[config.mk]
export PLATFORM = asap7
export DESIGN_NAME = multicycle_control
export DESIGN_NICKNAME = d
export VERILOG_FILES = /design/src/rtl/multicycle_control_pkg.sv /design/src/rtl/multicycle_control_outdec.sv /design/src/rtl/multicycle_control.sv
export SDC_FILE = /design/constraint.sdc
export NUM_CORES = 1
export LEC_CHECK = 0
export BUFFER_PORTS_ARGS = -buffer_cell BUFx2_ASAP7_75t_R
export CAP_MARGIN = 15
export CORE_MARGIN = 3
export CORE_UTILIZATION = 49
export CORNER = TC
export DETAILED_ROUTE_END_ITERATION = 8
export PLACE_DENSITY = 0.87
export SETUP_SLACK_MARGIN = 50.0
export SYNTH_ARGS = -nofsm -noshare
export SYNTH_HDL_FRONTEND = slang
export SYNTH_SLANG_ARGS = --single-unit
[constraint.sdc]
# times in ps, capacitances in fF
create_clock -name clk -period 275 [get_ports clk]
set_clock_uncertainty 10 [all_clocks]
set_input_delay 55 -clock clk [delete_from_list [all_inputs] [get_ports clk]]
set_output_delay 55 -clock clk [all_outputs]
set_load 1 [all_outputs]
[src/rtl/multicycle_control_pkg.sv]
// Shared encodings for the multicycle main control FSM and its output decoder.
// The ALUOp codes are also consumed by the ALU control decoder, so keep them here.
package multicycle_control_pkg;

  localparam int OPW = 4;
  localparam int STW = 4;

  // Opcodes (IR[15:12])
  localparam logic [3:0] OP_RTYPE = 4'b0000;
  localparam logic [3:0] OP_LW    = 4'b1000;
  localparam logic [3:0] OP_SW    = 4'b1011;
  localparam logic [3:0] OP_BEQ   = 4'b0100;
  localparam logic [3:0] OP_JMP   = 4'b0010;
  localparam logic [3:0] OP_ADDI  = 4'b1100;
  localparam logic [3:0] OP_HALT  = 4'b1111;

  // ALUOp codes handed to the ALU control decoder
  localparam logic [1:0] ALUOP_RTYPE = 2'b00;
  localparam logic [1:0] ALUOP_SUB   = 2'b01;
  localparam logic [1:0] ALUOP_ADD   = 2'b10;

  // ALU B input select
  localparam logic [1:0] SRCB_REGB  = 2'b00;
  localparam logic [1:0] SRCB_ONE   = 2'b01;
  localparam logic [1:0] SRCB_IMM   = 2'b10;
  localparam logic [1:0] SRCB_BROFF = 2'b11;

  // PC source select
  localparam logic [1:0] PCSRC_ALU    = 2'b00;
  localparam logic [1:0] PCSRC_ALUOUT = 2'b01;
  localparam logic [1:0] PCSRC_JUMP   = 2'b10;

  // State encodings; 14 and 15 are unused and recover to IDLE
  typedef enum logic [3:0] {
    S_IDLE   = 4'd0,
    S_FETCH  = 4'd1,
    S_DECODE = 4'd2,
    S_MEMADR = 4'd3,
    S_MEMRD  = 4'd4,
    S_MEMWB  = 4'd5,
    S_MEMWR  = 4'd6,
    S_EXEC   = 4'd7,
    S_RWB    = 4'd8,
    S_BRANCH = 4'd9,
    S_JUMP   = 4'd10,
    S_ADDIEX = 4'd11,
    S_ADDIWB = 4'd12,
    S_HALT   = 4'd13
  } state_e;

  // Full datapath control word
  typedef struct packed {
    logic       pc_write;
    logic       pc_write_cond;
    logic       iord;
    logic       mem_read;
    logic       mem_write;
    logic       ir_write;
    logic       mem_to_reg;
    logic       reg_dst;
    logic       reg_write;
    logic       alu_src_a;
    logic [1:0] alu_src_b;
    logic [1:0] pc_source;
    logic [1:0] alu_op;
    logic       halted;
  } ctrl_t;

  // True for every opcode the datapath implements
  function automatic logic is_legal_op(input logic [3:0] op);
    return (op == OP_RTYPE) || (op == OP_LW) || (op == OP_SW) || (op == OP_BEQ) ||
           (op == OP_JMP) || (op == OP_ADDI) || (op == OP_HALT);
  endfunction

endpackage

[src/rtl/multicycle_control_outdec.sv]
// Purely combinational decode of the current state (plus MemReady in FETCH)
// into the datapath control word.
module multicycle_control_outdec
  import multicycle_control_pkg::*;
(
  input  state_e state,
  input  logic   mem_ready,
  output ctrl_t  ctrl
);

  // Moore decode per state; the instruction load in FETCH follows MemReady
  always_comb begin
    ctrl = '0;
    case (state)
      S_FETCH: begin
        ctrl.mem_read  = 1'b1;
        ctrl.alu_src_b = SRCB_ONE;
        ctrl.alu_op    = ALUOP_ADD;
        ctrl.pc_source = PCSRC_ALU;
        ctrl.ir_write  = mem_ready;
        ctrl.pc_write  = mem_ready;
      end
      S_DECODE: begin
        ctrl.alu_src_b = SRCB_BROFF;
        ctrl.alu_op    = ALUOP_ADD;
      end
      S_MEMADR, S_ADDIEX: begin
        ctrl.alu_src_a = 1'b1;
        ctrl.alu_src_b = SRCB_IMM;
        ctrl.alu_op    = ALUOP_ADD;
      end
      S_MEMRD: begin
        ctrl.mem_read = 1'b1;
        ctrl.iord     = 1'b1;
      end
      S_MEMWB: begin
        ctrl.reg_write  = 1'b1;
        ctrl.mem_to_reg = 1'b1;
      end
      S_MEMWR: begin
        ctrl.mem_write = 1'b1;
        ctrl.iord      = 1'b1;
      end
      S_EXEC: begin
        ctrl.alu_src_a = 1'b1;
        ctrl.alu_src_b = SRCB_REGB;
        ctrl.alu_op    = ALUOP_RTYPE;
      end
      S_RWB: begin
        ctrl.reg_write = 1'b1;
        ctrl.reg_dst   = 1'b1;
      end
      S_BRANCH: begin
        ctrl.alu_src_a     = 1'b1;
        ctrl.alu_src_b     = SRCB_REGB;
        ctrl.alu_op        = ALUOP_SUB;
        ctrl.pc_write_cond = 1'b1;
        ctrl.pc_source     = PCSRC_ALUOUT;
      end
      S_JUMP: begin
        ctrl.pc_write  = 1'b1;
        ctrl.pc_source = PCSRC_JUMP;
      end
      S_ADDIWB: begin
        ctrl.reg_write = 1'b1;
      end
      S_HALT: begin
        ctrl.halted = 1'b1;
      end
      default: ctrl = '0;
    endcase
  end

endmodule

[src/rtl/multicycle_control.sv]
// Main control FSM for the multicycle datapath: state register, next-state
// logic and the sticky illegal-opcode flag. Outputs come from the decoder.
module multicycle_control
  import multicycle_control_pkg::*;
#(
  parameter int OPW = multicycle_control_pkg::OPW,
  parameter int STW = multicycle_control_pkg::STW
) (
  input  logic           clk,
  input  logic           reset,
  input  logic [OPW-1:0] Opcode,
  input  logic           MemReady,
  output logic           PCWrite,
  output logic           PCWriteCond,
  output logic           IorD,
  output logic           MemRead,
  output logic           MemWrite,
  output logic           IRWrite,
  output logic           MemtoReg,
  output logic           RegDst,
  output logic           RegWrite,
  output logic           ALUSrcA,
  output logic [1:0]     ALUSrcB,
  output logic [1:0]     PCSource,
  output logic [1:0]     ALUOp,
  output logic           Halted,
  output logic           Illegal,
  output logic [STW-1:0] State
);

  state_e state_reg, state_next;
  logic   illegal_reg, illegal_next;
  // Remembers LW vs SW from DECODE so MEMADR never looks at Opcode again
  logic   is_load_reg, is_load_next;
  ctrl_t  ctrl;

  // State and flag registers, cleared asynchronously
  always_ff @(posedge clk or posedge reset) begin
    if (reset) begin
      state_reg   <= S_IDLE;
      illegal_reg <= 1'b0;
      is_load_reg <= 1'b0;
    end else begin
      state_reg   <= state_next;
      illegal_reg <= illegal_next;
      is_load_reg <= is_load_next;
    end
  end

  // Next-state logic; Opcode is only consulted in DECODE
  always_comb begin
    state_next   = state_reg;
    illegal_next = illegal_reg;
    is_load_next = is_load_reg;
    case (state_reg)
      S_IDLE:   state_next = S_FETCH;
      S_FETCH:  state_next = MemReady ? S_DECODE : S_FETCH;
      S_DECODE: begin
        is_load_next = (Opcode == OP_LW);
        case (Opcode)
          OP_LW, OP_SW: state_next = S_MEMADR;
          OP_RTYPE:     state_next = S_EXEC;
          OP_BEQ:       state_next = S_BRANCH;
          OP_JMP:       state_next = S_JUMP;
          OP_ADDI:      state_next = S_ADDIEX;
          default:      state_next = S_HALT;
        endcase
        if (!is_legal_op(Opcode)) begin
          illegal_next = 1'b1;
        end
      end
      S_MEMADR: state_next = is_load_reg ? S_MEMRD : S_MEMWR;
      S_MEMRD:  state_next = MemReady ? S_MEMWB : S_MEMRD;
      S_MEMWB:  state_next = S_FETCH;
      S_MEMWR:  state_next = MemReady ? S_FETCH : S_MEMWR;
      S_EXEC:   state_next = S_RWB;
      S_RWB:    state_next = S_FETCH;
      S_BRANCH: state_next = S_FETCH;
      S_JUMP:   state_next = S_FETCH;
      S_ADDIEX: state_next = S_ADDIWB;
      S_ADDIWB: state_next = S_FETCH;
      S_HALT:   state_next = S_HALT;
      default:  state_next = S_IDLE;
    endcase
  end

  multicycle_control_outdec u_outdec (
    .state     (state_reg),
    .mem_ready (MemReady),
    .ctrl      (ctrl)
  );

  assign PCWrite     = ctrl.pc_write;
  assign PCWriteCond = ctrl.pc_write_cond;
  assign IorD        = ctrl.iord;
  assign MemRead     = ctrl.mem_read;
  assign MemWrite    = ctrl.mem_write;
  assign IRWrite     = ctrl.ir_write;
  assign MemtoReg    = ctrl.mem_to_reg;
  assign RegDst      = ctrl.reg_dst;
  assign RegWrite    = ctrl.reg_write;
  assign ALUSrcA     = ctrl.alu_src_a;
  assign ALUSrcB     = ctrl.alu_src_b;
  assign PCSource    = ctrl.pc_source;
  assign ALUOp       = ctrl.alu_op;
  assign Halted      = ctrl.halted;
  assign Illegal     = illegal_reg;
  assign State       = STW'(state_reg);

endmodule

==> results of run 1 <==
## cells in the mapped netlist (3+ instances only)
| library cell | number | area share |
|---|---|---|
| OA21x2 | 5 | 0.053 |
| INVx1 | 8 | 0.036 |
| AND4x1 | 3 | 0.032 |
| AO21x1 | 6 | 0.054 |
| NOR2x1 | 3 | 0.027 |
| OA211x2 | 3 | 0.036 |
| DFFASRHQNx1 | 6 | 0.24 |
| BUFx2 | 4 | 0.030 |
| AND3x1 | 8 | 0.072 |
| AND2x2 | 10 | 0.090 |
## critical path, delay by kind of cell (launching register included)
| kind | cells | cell delay, ps |
|---|---|---|
| flops | 1 | 60 |
| buf+inv | 2 | 52 |
| compound gates | 1 | 24 |
| simple gates | 2 | 43 |
## area by class of cell
cell class                 count  area [sq um]
inverter                      12         0.714
tap                           30         0.875
tie                            6         0.262
multi-input combinational     59          6.43
timing repair buffer          53          5.37
fill                          61          1.57
sequential                     6          2.27
clock buffer                   3         0.219
## through the flow
stage / cell area (sq um) / instances / utilization
4_1_cts: 15.4 / 164 / 0.867
3_3_place_gp: 12.9 / 146 / 0.726
6_report: 16.1 / 169 / 0.911
2_1_floorplan: 10.1 / 90 / -
5_1_grt: 16.1 / 169 / 0.911
3_5_place_dp: 12.9 / 146 / 0.726
## metal layers
layer  vias up  wire (um)  part of all wire
M7           -          0                 0
M6           0          0                 0
M5           0         28             0.075
M4          24         51              0.14
M3         102        199              0.53
M2         564         95              0.25
M1         394          -                 -
## power groups by stage
stage	logic, mW	registers (mW)	clock network, mW
global route	0.344	0.0488	0.0231
detailed placement	0.227	0.0542	0
finish	0.333	0.0484	0.0222
floorplan	0.166	0.0558	0
CTS	0.301	0.0477	0.0202
global placement	0.226	0.0541	0
## kinds of logic after synthesis
kind of cell | Yosys count
adder cells (fa/ha/maj) | 1
flip-flops | 6
buffers and inverters | 19
other | 1
AND/OR/NAND/NOR | 35
AO/OA/AOI/OAI | 21
XOR/XNOR | 2
## worst max path at each step
stage / endpoint / slack, ps / cells after the start
floorplan: PCWrite / 25 / 4
detailed placement: RegWrite / 13 / 5
CTS: RegWrite / -2 / 5
finish: RegWrite / -8 / 5
global route: RegWrite / -16 / 5
global placement: RegWrite / 16 / 5
## repair_timing
action	CTS	global route
gates resized for setup	29	9
cloned	1	0
endpoints found under the hold margin	0	0
pin swaps	8	2
endpoints found under the setup margin	22	26
setup buffers	14	5
==> metrics.yaml, run 1 <==
status:
  run_status: "complete, but fails checks"
  violations: "negative setup slack"
timing:
  finalHoldViolCount: 0
  finalCritPeriodShare: 1.03
  maxSlewViolCount: 0
  layout_setup_ws_ps: -8.36
  fin_tns_setup_ps: -29.6
  tightest_slew_ps: 52.4
  fmax_mhz: 3530
  slew_headroom: 0.836
  period_needed_ps: 283
  holdWs_ps: 13.0
  rsz0062_at_grt: "yes"
  setup-violations-final: 6
place:
  portBuffers: 28
  hpwlAfterDp_um: 217
  pre_cts_slack_ps: 12.9
  place.gp.congestion: 0.496
die:
  die_x_um: 10.4
  die_area_sq_um: 109
  initial_core_util: 0.546
  rows: 15
  io_pins: 29
  core-area_sq_um: 17.7
  die_h_um: 10.4
power_and_ir_drop:
  p_comb_frac: 0.825
  sw_frac_of_total: 0.379
  finalPower_mw: 0.403
  clkPwrFrac: 0.055
  seqPwrFrac: 0.120
  p_per_area_nw_per_um2: 25000
  leakage_nw: 17.5
  power.internal_mw: 0.250
  peakVddDrop_mv: 9.94
  switchingPower_mw: 0.153
synthesis:
  syn_avg_cell_area_sq_um: 0.114
  synth.distinct_cells: 32
  synth_area_sq_um: 9.67
  synth-seq-cells: 6
  yosys_warnings: 1
  yosysSeqAreaShare: 0.235
  syn_inst: 85
  synth_comb_area_leader: "simple AND/OR/NAND/NOR gates"
  yosys.area_share.simple: 0.330
  async_flop_share: 1.00
  synthFlopType: "DFFASRHQNx1"
  synth_fa_ha_area_frac: 0.0136
  synth_xor_area_frac: 0.0332
  synth_compound_area_frac: 0.240
cts:
  clockBufferDepth: 2
  clkSinkCount: 6
  clkLatencyLatePin_ps: 39
  cts_tree: "done"
  numCtsBuffers: 3
  htreeDepth: 1
  cts-root-buf: "BUFx2"
  cts.reportedPaths.clkPinSlew_ps: 16
  hold_buffers: 0
global_routing:
  grt_max_degree: 12
  globalRoute.totalOverflow: 0
  grt_pass1_wl_um: 537
  grt_pass1_vias: 1000
  grt_use_total: 0.0387
  grt_util_m4: 0.0210
  grt_busiest_layer: "M3"
  grtUsagem3: 0.0871
  grt_use_m2: 0.0575
setup_path:
  cp_slowest_cell: "DFFASRHQNx1"
  cp-startpoint: "State[0]"
  endpoint_kind: "output pin"
  path_class: "flop to output pin"
  required_ps: 210
  timing.rr.end: "State[2]"
  cp_max_fo: 11
  reg2regPathDepth: 7
  reg2reg_from: "State[1]"
  regToRegSetupSlack_ps: 22
  slowest_delay_ps: 60
  start_kind: "flop"
  cp_cell_sequence: "BUFx3 > NOR2x1 > AO21x1 > AND2x2 > BUFx2"
  cp.arrival_ps: 218
detailed_routing:
  drt_iter0_drc: 71
  num_vias: 1084
  dr.pass1.iters: 4
  ant_nets: 0
  routed_wl_um: 375
  wl_per_cell_um: 2.22
  route.detailed.drc: 0
  vias_per_cell: 6.41
min_path:
  hold_class: "primary input to async pin"
finish:
  final_common_cell: "BUFx3"
  drive_above_1_share: 0.647
  largest_reg_flops: 4
  layout.nets: 148
  n_antenna_cell: 0
  final_cell_mix: "BUFx3 (23), BUFx2 (17), BUFx6f (16), INVx1 (8), AND3x1 (7)"
  area_growth_pct: 67.0
flow_run:
  cap_violations: 0
Note: power is estimated with default switching activity, not from simulation.
==> run 2: changes to the inputs <==
- ABC_AREA: unset -> 1
- CORE_UTILIZATION: 49 -> 51
- PLACE_DENSITY: 0.87 -> 0.88
==> metrics.yaml, run 2 <==
status:
  run_status: "stopped before the end"
  lastStage: "global routing (5_1_grt)"
  error: "[ERROR DPL-0033] detailed placement checks failed during check placement."
die:
  die_h_um: 10.7  # +2.3%
  io_pins: 29  # unchanged
  rows: 16  # +1
  die_x_um: 10.7  # +2.3%
  initial_core_util: 0.557  # +0.0117
cts:
  htreeDepth: 1  # unchanged
  clockBufferDepth: 2  # unchanged
  cts-root-buf: "BUFx2"
  clkSinkCount: 6  # unchanged
  numCtsBuffers: 3  # unchanged
place:
  hpwlAfterDp_um: 251  # +16%
  pre_cts_slack_ps: 13.2  # +0.269 ps
  place_area_sq_um: 14.2  # +11%
  dp.cells: 159  # +8.9%
  place.gp.congestion: 0.457  # -8.0%
  portBuffers: 28  # unchanged
synthesis:
  synth-seq-cells: 6  # unchanged
  syn_inst: 95  # +12%
  synth.distinct_cells: 23  # -28%
  yosysMostFrequentCell: "NOR2x1"
  yosys_warnings: 1  # unchanged
  synth.area.top_cells: "DFFASRHQNx1 (20%), NOR2x1 (10%), NAND2x1 (9.4%)"
  synth_area_sq_um: 11.2  # +16%
  synth_common_cells: "NOR2x1 (13), NAND2x1 (12), AND2x2 (8)"
  yosysSeqAreaShare: 0.203  # -0.0319
  synthFlopType: "DFFASRHQNx1"
  synth_top_area_cell: "DFFASRHQNx1"
  synth_top_cell_area_share: 0.203  # -0.0319
  async_flop_share: 1.00  # unchanged
  syn_avg_cell_area_sq_um: 0.118  # +3.5%
timing:
  worst_path_end_type: "top-level output"
  crit_endpoint: "PCWrite"
global_routing:
  grt_max_degree: 7
==> run 2: cell families after synthesis <==
family | Yosys count | synth area share
DFF | 6 | 0.203
buffers and inverters | 19 | 0.137
AOI/OAI and AO/OA | 18 | 0.181
and+or+nand+nor | 51 | 0.475
other | 1 | 0.00391
==> run 2: what timing repair did <==
action | 4_1_cts
endpoints found under the setup margin | 21
pin swaps | 6
setup buffers | 23
hold endpoints to repair | 0
hold buffers | 0
gates resized for setup | 41
==> run 2: stage by stage <==
step                hold slack [ps]  TNS (ps)
global placement               47.8         0
CTS                            17.6     -54.5
floorplan                      36.5         0
detailed placement             48.5         0
==> run 3: changes to the inputs <==
- CORE_AREA: unset -> 3 3 11.1 11.3
- CORE_MARGIN: 3 -> unset
- CORE_UTILIZATION: 51 -> unset
- DIE_AREA: unset -> 0 0 14.1 14.3
- PLACE_DENSITY: 0.88 -> unset
- PLACE_DENSITY_LB_ADDON: unset -> 0.15
- SETUP_SLACK_MARGIN: 50.0 -> unset
==> metrics.yaml, run 3 <==
timing:
  layout_setup_ws_ps: -6.37
  finalCritPeriodShare: 1.02
  maxSlewViolCount: 0
  fmax_mhz: 3550
  rsz0062_at_grt: "yes"
  finalHoldViolCount: 0
  tightest_slew_ps: 51.2
  holdWs_ps: 18.4
  setup-violations-final: 9
  period_needed_ps: 281
  slew_headroom: 0.840
global_routing:
  grt_max_degree: 8
  grt_pass1_vias: 901
  globalRoute.totalOverflow: 0
  grt_use_total: 0.0191
  grt_pass1_wl_um: 486
power_and_ir_drop:
  peakVddDrop_mv: 2.68
  p_per_area_nw_per_um2: 22600
  leakage_nw: 17.0
synthesis:
  synth.area.top_cells: "DFFASRHQNx1 (20%), NOR2x1 (10%), NAND2x1 (9.4%)"
  yosysSeqAreaShare: 0.203  # unchanged
  syn_inst: 95  # unchanged
  yosysMostFrequentCell: "NOR2x1"
  syn_avg_cell_area_sq_um: 0.118  # unchanged
  synth_top_cell_area_share: 0.203  # unchanged
  synth_area_sq_um: 11.2  # unchanged
  synth_common_cells: "NOR2x1 (13), NAND2x1 (12), AND2x2 (8)"
  async_flop_share: 1.00  # unchanged
  yosys_warnings: 1  # unchanged
  synthFlopType: "DFFASRHQNx1"
  synth_top_area_cell: "DFFASRHQNx1"
  synth-seq-cells: 6  # unchanged
  synth.distinct_cells: 23  # unchanged
detailed_routing:
  wl_m3_um: 121
  routed_wl_um: 320
  dr.pass1.iters: 2
  ant_nets: 0
  dr_wl_m4_um: 57
  num_vias: 936
  route.detailed.drc: 0
  vias_per_cell: 4.48
  wl_m2_um: 135
  drt_iter0_drc: 8
  wl_per_cell_um: 1.53
die:
  rows: 29  # +13
  core-area_sq_um: 63.0
  initial_core_util: 0.178  # -0.380
  die_x_um: 14.1  # +32%
  die_h_um: 14.3  # +34%
  die_area_sq_um: 202
  io_pins: 29  # unchanged
cts:
  cts_tree: "done"
  numCtsBuffers: 3  # unchanged
  cts-root-buf: "BUFx2"
  clkLatencyLatePin_ps: 35
  clockBufferDepth: 2  # unchanged
  htreeDepth: 1  # unchanged
  clkSinkCount: 6  # unchanged
  cts.reportedPaths.clkPinSlew_ps: 12
  hold_buffers: 0  # unchanged
place:
  place.gp.congestion: 0.510  # +12%
  hpwlAfterDp_um: 281  # +12%
  portBuffers: 28  # unchanged
  pre_cts_slack_ps: 8.36  # -4.86 ps
finish:
  final_common_cell: "BUFx3"
  multiInputGateArea_sq_um: 7.45
  seqCellArea_sq_um: 2.27
  layout.nets: 160
  area_growth_pct: 60.0
  n_fill_cell: 330
  drive_above_1_share: 0.576
  final_cell_mix: "BUFx3 (28), BUFx2 (18), NOR2x1 (13), NAND2x1 (12), BUFx6f (10)"
  n_antenna_cell: 0
  largest_reg_flops: 4
status:
  run_status: "complete, but fails checks"
  violations: "negative setup slack"
setup_path:
  endpoint_kind: "output pin"
  path_class: "flop to output pin"
  cp_max_fo: 6
  start_kind: "flop"
  required_ps: 210
  cp.arrival_ps: 216
  reg2regPathDepth: 9
flow_run:
  cap_violations: 0
min_path:
  hold_class: "primary input to async pin"
-- run 3: cell counts after synthesis --
Identical to the previous run, type by type.
-- run 3: final cells by class --
cell class / instances / share of cell area
clock buffer: 3 / 0.0122
tap: 58 / 0.0945
tie: 6 / 0.0147
timing repair buffer: 53 / 0.280
sequential: 6 / 0.127
inverter: 14 / 0.0554
multi-input combinational: 69 / 0.416
-- run 3: cell families (layout without fill, tap and decap cells) --
| kind of cell | after synthesis | after routing | synth area share |
|---|---|---|---|
| DFF | 6 | 6 | 0.203 |
| buffers and inverters | 19 | 70 | 0.137 |
| and+or+nand+nor | 51 | 51 | 0.475 |
| AOI/OAI and AO/OA | 18 | 18 | 0.181 |
| other | 1 | 6 | 0.00391 |
-- run 3: worst paths after layout --
| check | slack (ps) | endpoint | start |
|---|---|---|---|
| min reg2reg | 46 | is_load_reg | is_load_reg |
| max | -6 | RegWrite | State[3] |
| max reg2reg | 30 | State[2] | State[1] |
| min in group clk | 41 | State[3] | Opcode[2] |
| min | 18 | State[2] | reset |
| max in group asynchronous | 223 | Illegal | reset |
-- run 3: critical path: stages (launching register included) --
cell	delay [ps]
DFFASRHQNx1	63
BUFx6f	28
INVx4	10
NOR2x2	15
NAND2x2	17
INVx4	8
AO21x1	21
BUFx3	18
-- run 3: metrics by stage --
step                utilization  std cells  power, mW  cell area [sq um]  TNS (ps)
floorplan                     -        100      0.247               11.4         0
global placement          0.239        186      0.314               15.0         0
detailed placement        0.239        186      0.314               15.0         0
CTS                       0.270        200      0.388               17.0     -50.3
global route              0.284        209      0.427               17.9      -132
finish                    0.284        209      0.404               17.9     -31.0
-- run 3: routing by layer --
| layer | track usage | share of wire |
|---|---|---|
| M2 | 0.0433 | 0.42 |
| M5 | 0.00468 | 0.019 |
| M7 | 0 | 0 |
| M4 | 0.0168 | 0.18 |
| M6 | 0 | 0 |
| M3 | 0.0298 | 0.38 |
-- run 3: report_power, final --
group          total (mW)  internal [mW]  leakage (nW)  switching (mW)
clock              0.0198         0.0110         0.205         0.00874
sequential         0.0499         0.0430          1.03         0.00696
combinational       0.335          0.166          15.8           0.168
-- run 3: repair_timing --
action | 4_1_cts | 5_1_grt
endpoints found under the setup margin | 14 | 13
cloned | 0 | 0
pin swaps | 4 | 6
setup buffers | 11 | 9
resized for setup | 24 | 4
==> run 4: changes to the inputs <==
- SETUP_SLACK_MARGIN: unset -> 40.0
==> metrics.yaml, run 4 (synthesis gave the netlist of run 3 again) <==
status:
  run_status: "complete, but fails checks"
  violations: "negative setup slack"
finish:
  largest_reg_flops: 4  # unchanged
  final_cell_mix: "BUFx3 (31), BUFx6f (15), BUFx2 (13), NAND2x1 (11)"
  drive_above_1_share: 0.626  # +0.0496
  stdcell_count: 213  # +1.9%
  post-route-util: 0.304  # +0.0204
  n_antenna_cell: 0  # unchanged
  final_common_cell: "BUFx3"
  multiInputGateArea_sq_um: 7.99  # +7.2%
  seqCellArea_sq_um: 2.27  # unchanged
  n_fill_cell: 329  # -0.30%
  layout.nets: 164  # +2.5%
  area_growth_pct: 71.4
timing:
  finalCritPeriodShare: 1.02  # -0.00364
  slew_headroom: 0.840  # about the same
  period_needed_ps: 280  # -1.00 ps
  layout_setup_ws_ps: -5.37  # +1.00 ps
  tightest_slew_ps: 51.3  # +0.0714 ps
  holdWs_ps: 18.8  # +0.411 ps
  setup-violations-final: 13  # +4
  maxSlewViolCount: 0  # unchanged
  fmax_mhz: 3570  # +0.36%
  rsz0062_at_grt: "yes"
  finalHoldViolCount: 0  # unchanged
detailed_routing:
  num_vias: 923  # -1.4%
  dr_wl_m4_um: 51  # -11%
  wl_m2_um: 138  # +2.2%
  drt_iter0_drc: 11  # +3
  route.detailed.drc: 0  # unchanged
  vias_per_cell: 4.33  # -3.2%
  dr.pass1.iters: 3  # +1
  ant_nets: 0  # unchanged
  routed_wl_um: 319  # -0.31%
  wl_m3_um: 124  # +2.5%
  wl_per_cell_um: 1.50  # -2.2%
die:
  die_area_sq_um: 202  # unchanged
  die_x_um: 14.1  # unchanged
  rows: 29  # unchanged
  initial_core_util: 0.178  # unchanged
  io_pins: 29  # unchanged
  die_h_um: 14.3  # unchanged
  core-area_sq_um: 63.0  # unchanged
setup_path:
  reg2reg_from: "State[1]"
  cp.arrival_ps: 215  # about the same
  cp_slowest_cell: "DFFASRHQNx1"
  start_kind: "flop"
  required_ps: 210  # about the same
  cp_max_fo: 7  # +1
  cp_cell_sequence: "BUFx6f > INVx4 > NOR2x2 > NAND2x2 > INVx4 > AO21x1 > BUFx3"
  path_class: "flop to output pin"
  slowest_delay_ps: 59  # -4 ps
  crit_top_cell: "INVx4"
  cpLargestDelayFamily: "buffers and inverters"
  reg2regPathDepth: 11  # +2
  endpoint_kind: "output pin"
  cp.buffers_inverters: 4  # unchanged
  timing.rr.end: "State[0]"
  regToRegSetupSlack_ps: 14  # -16 ps
cts:
  clkLatencyLatePin_ps: 35  # about the same
  hold_buffers: 0  # unchanged
  htreeDepth: 1  # unchanged
  clockBufferDepth: 2  # unchanged
  clkSinkCount: 6  # unchanged
  numCtsBuffers: 3  # unchanged
  cts-root-buf: "BUFx2"
  cts_tree: "done"
  cts.reportedPaths.clkPinSlew_ps: 12  # about the same
power_and_ir_drop:
  p_per_area_nw_per_um2: 23600  # +4.2%
  leakage_nw: 19.0  # +11%
  peakVddDrop_mv: 3.31  # +23%
  finalPower_mw: 0.452  # +12%
min_path:
  hold_class: "primary input to async pin"
place:
  hpwlAfterDp_um: 280  # -0.53%
  place.gp.congestion: 0.497  # -2.4%
  portBuffers: 28  # unchanged
  dp.cells: 185  # -0.54%
flow_run:
  cap_violations: 0  # unchanged
global_routing:
  grt_max_degree: 8  # unchanged
  grt_pass1_vias: 934  # +3.7%
  grt_pass1_wl_um: 498  # +2.5%
  globalRoute.totalOverflow: 0  # unchanged
  grt_use_total: 0.0193  # +0.000202
[run 4: worst max path at each step]
| stage | from | to | slack, ps | cells after the start |
|---|---|---|---|---|
| 2_1_floorplan | State[0] | ALUOp[1] | 22 | 4 |
| 3_3_place_gp | State[0] | PCWrite | 5 | 4 |
| 3_5_place_dp | State[0] | PCWrite | 3 | 4 |
| 4_1_cts | State[1] | PCWrite | -8 | 6 |
| 5_1_grt | State[1] | RegWrite | -14 | 7 |
| 6_report | State[3] | RegWrite | -5 | 7 |
[run 4: power breakdown]
part	leakage, nW	internal, mW	switching (mW)
clock network	0.205	0.0110	0.00861
logic	17.8	0.199	0.184
registers	1.03	0.0430	0.00615
[run 4: area by class of cell]
cell class                      count  area share
Tie cell                            6      0.0137
Multi-Input combinational cell     69       0.417
Tap cell                           58      0.0882
Inverter                           14      0.0517
Clock buffer                        3      0.0114
Timing Repair Buffer               57       0.300
Sequential cell                     6       0.119
[run 4: layer usage]
| layer | track usage | up-vias | share of wire |
|---|---|---|---|
| M1 | - | 404 | - |
| M2 | 0.0447 | 483 | 0.43 |
| M3 | 0.0306 | 31 | 0.39 |
| M4 | 0.0158 | 5 | 0.16 |
| M5 | 0.00410 | 0 | 0.016 |
| M6 | 0 | 0 | 0 |
| M7 | 0 | - | 0 |
[run 4: timing repair]
action / in CTS / in global routing
setup buffers: 16 / 9
setup endpoints to repair: 22 / 21
endpoints found under the hold margin: 0 / 0
resized for setup: 27 / 20
pin swaps: 7 / 15
[run 4: metrics by stage]
step	TNS [ps]	setup WS, ps	cell area [sq um]
after global routing	-157	-14.3	19.2
after global placement	0	4.78	15.0
after CTS	-45.5	-7.63	17.6
after detailed placement	0	3.41	15.0
after floorplan	0	22.2	11.4
final	-29.6	-5.37	19.2
[run 4: worst reg2reg max path, stage delays in order, from the launching register on]
cell and delay, ps:
DFFASRHQNx1 60, BUFx3 27, INVx6 10, BUFx3 17
BUFx6f 16, NAND2x2 9, BUFx3 19, BUFx6f 17
NOR2x2 11, AND2x4 25, NOR2x2 12, NAND2x1 11
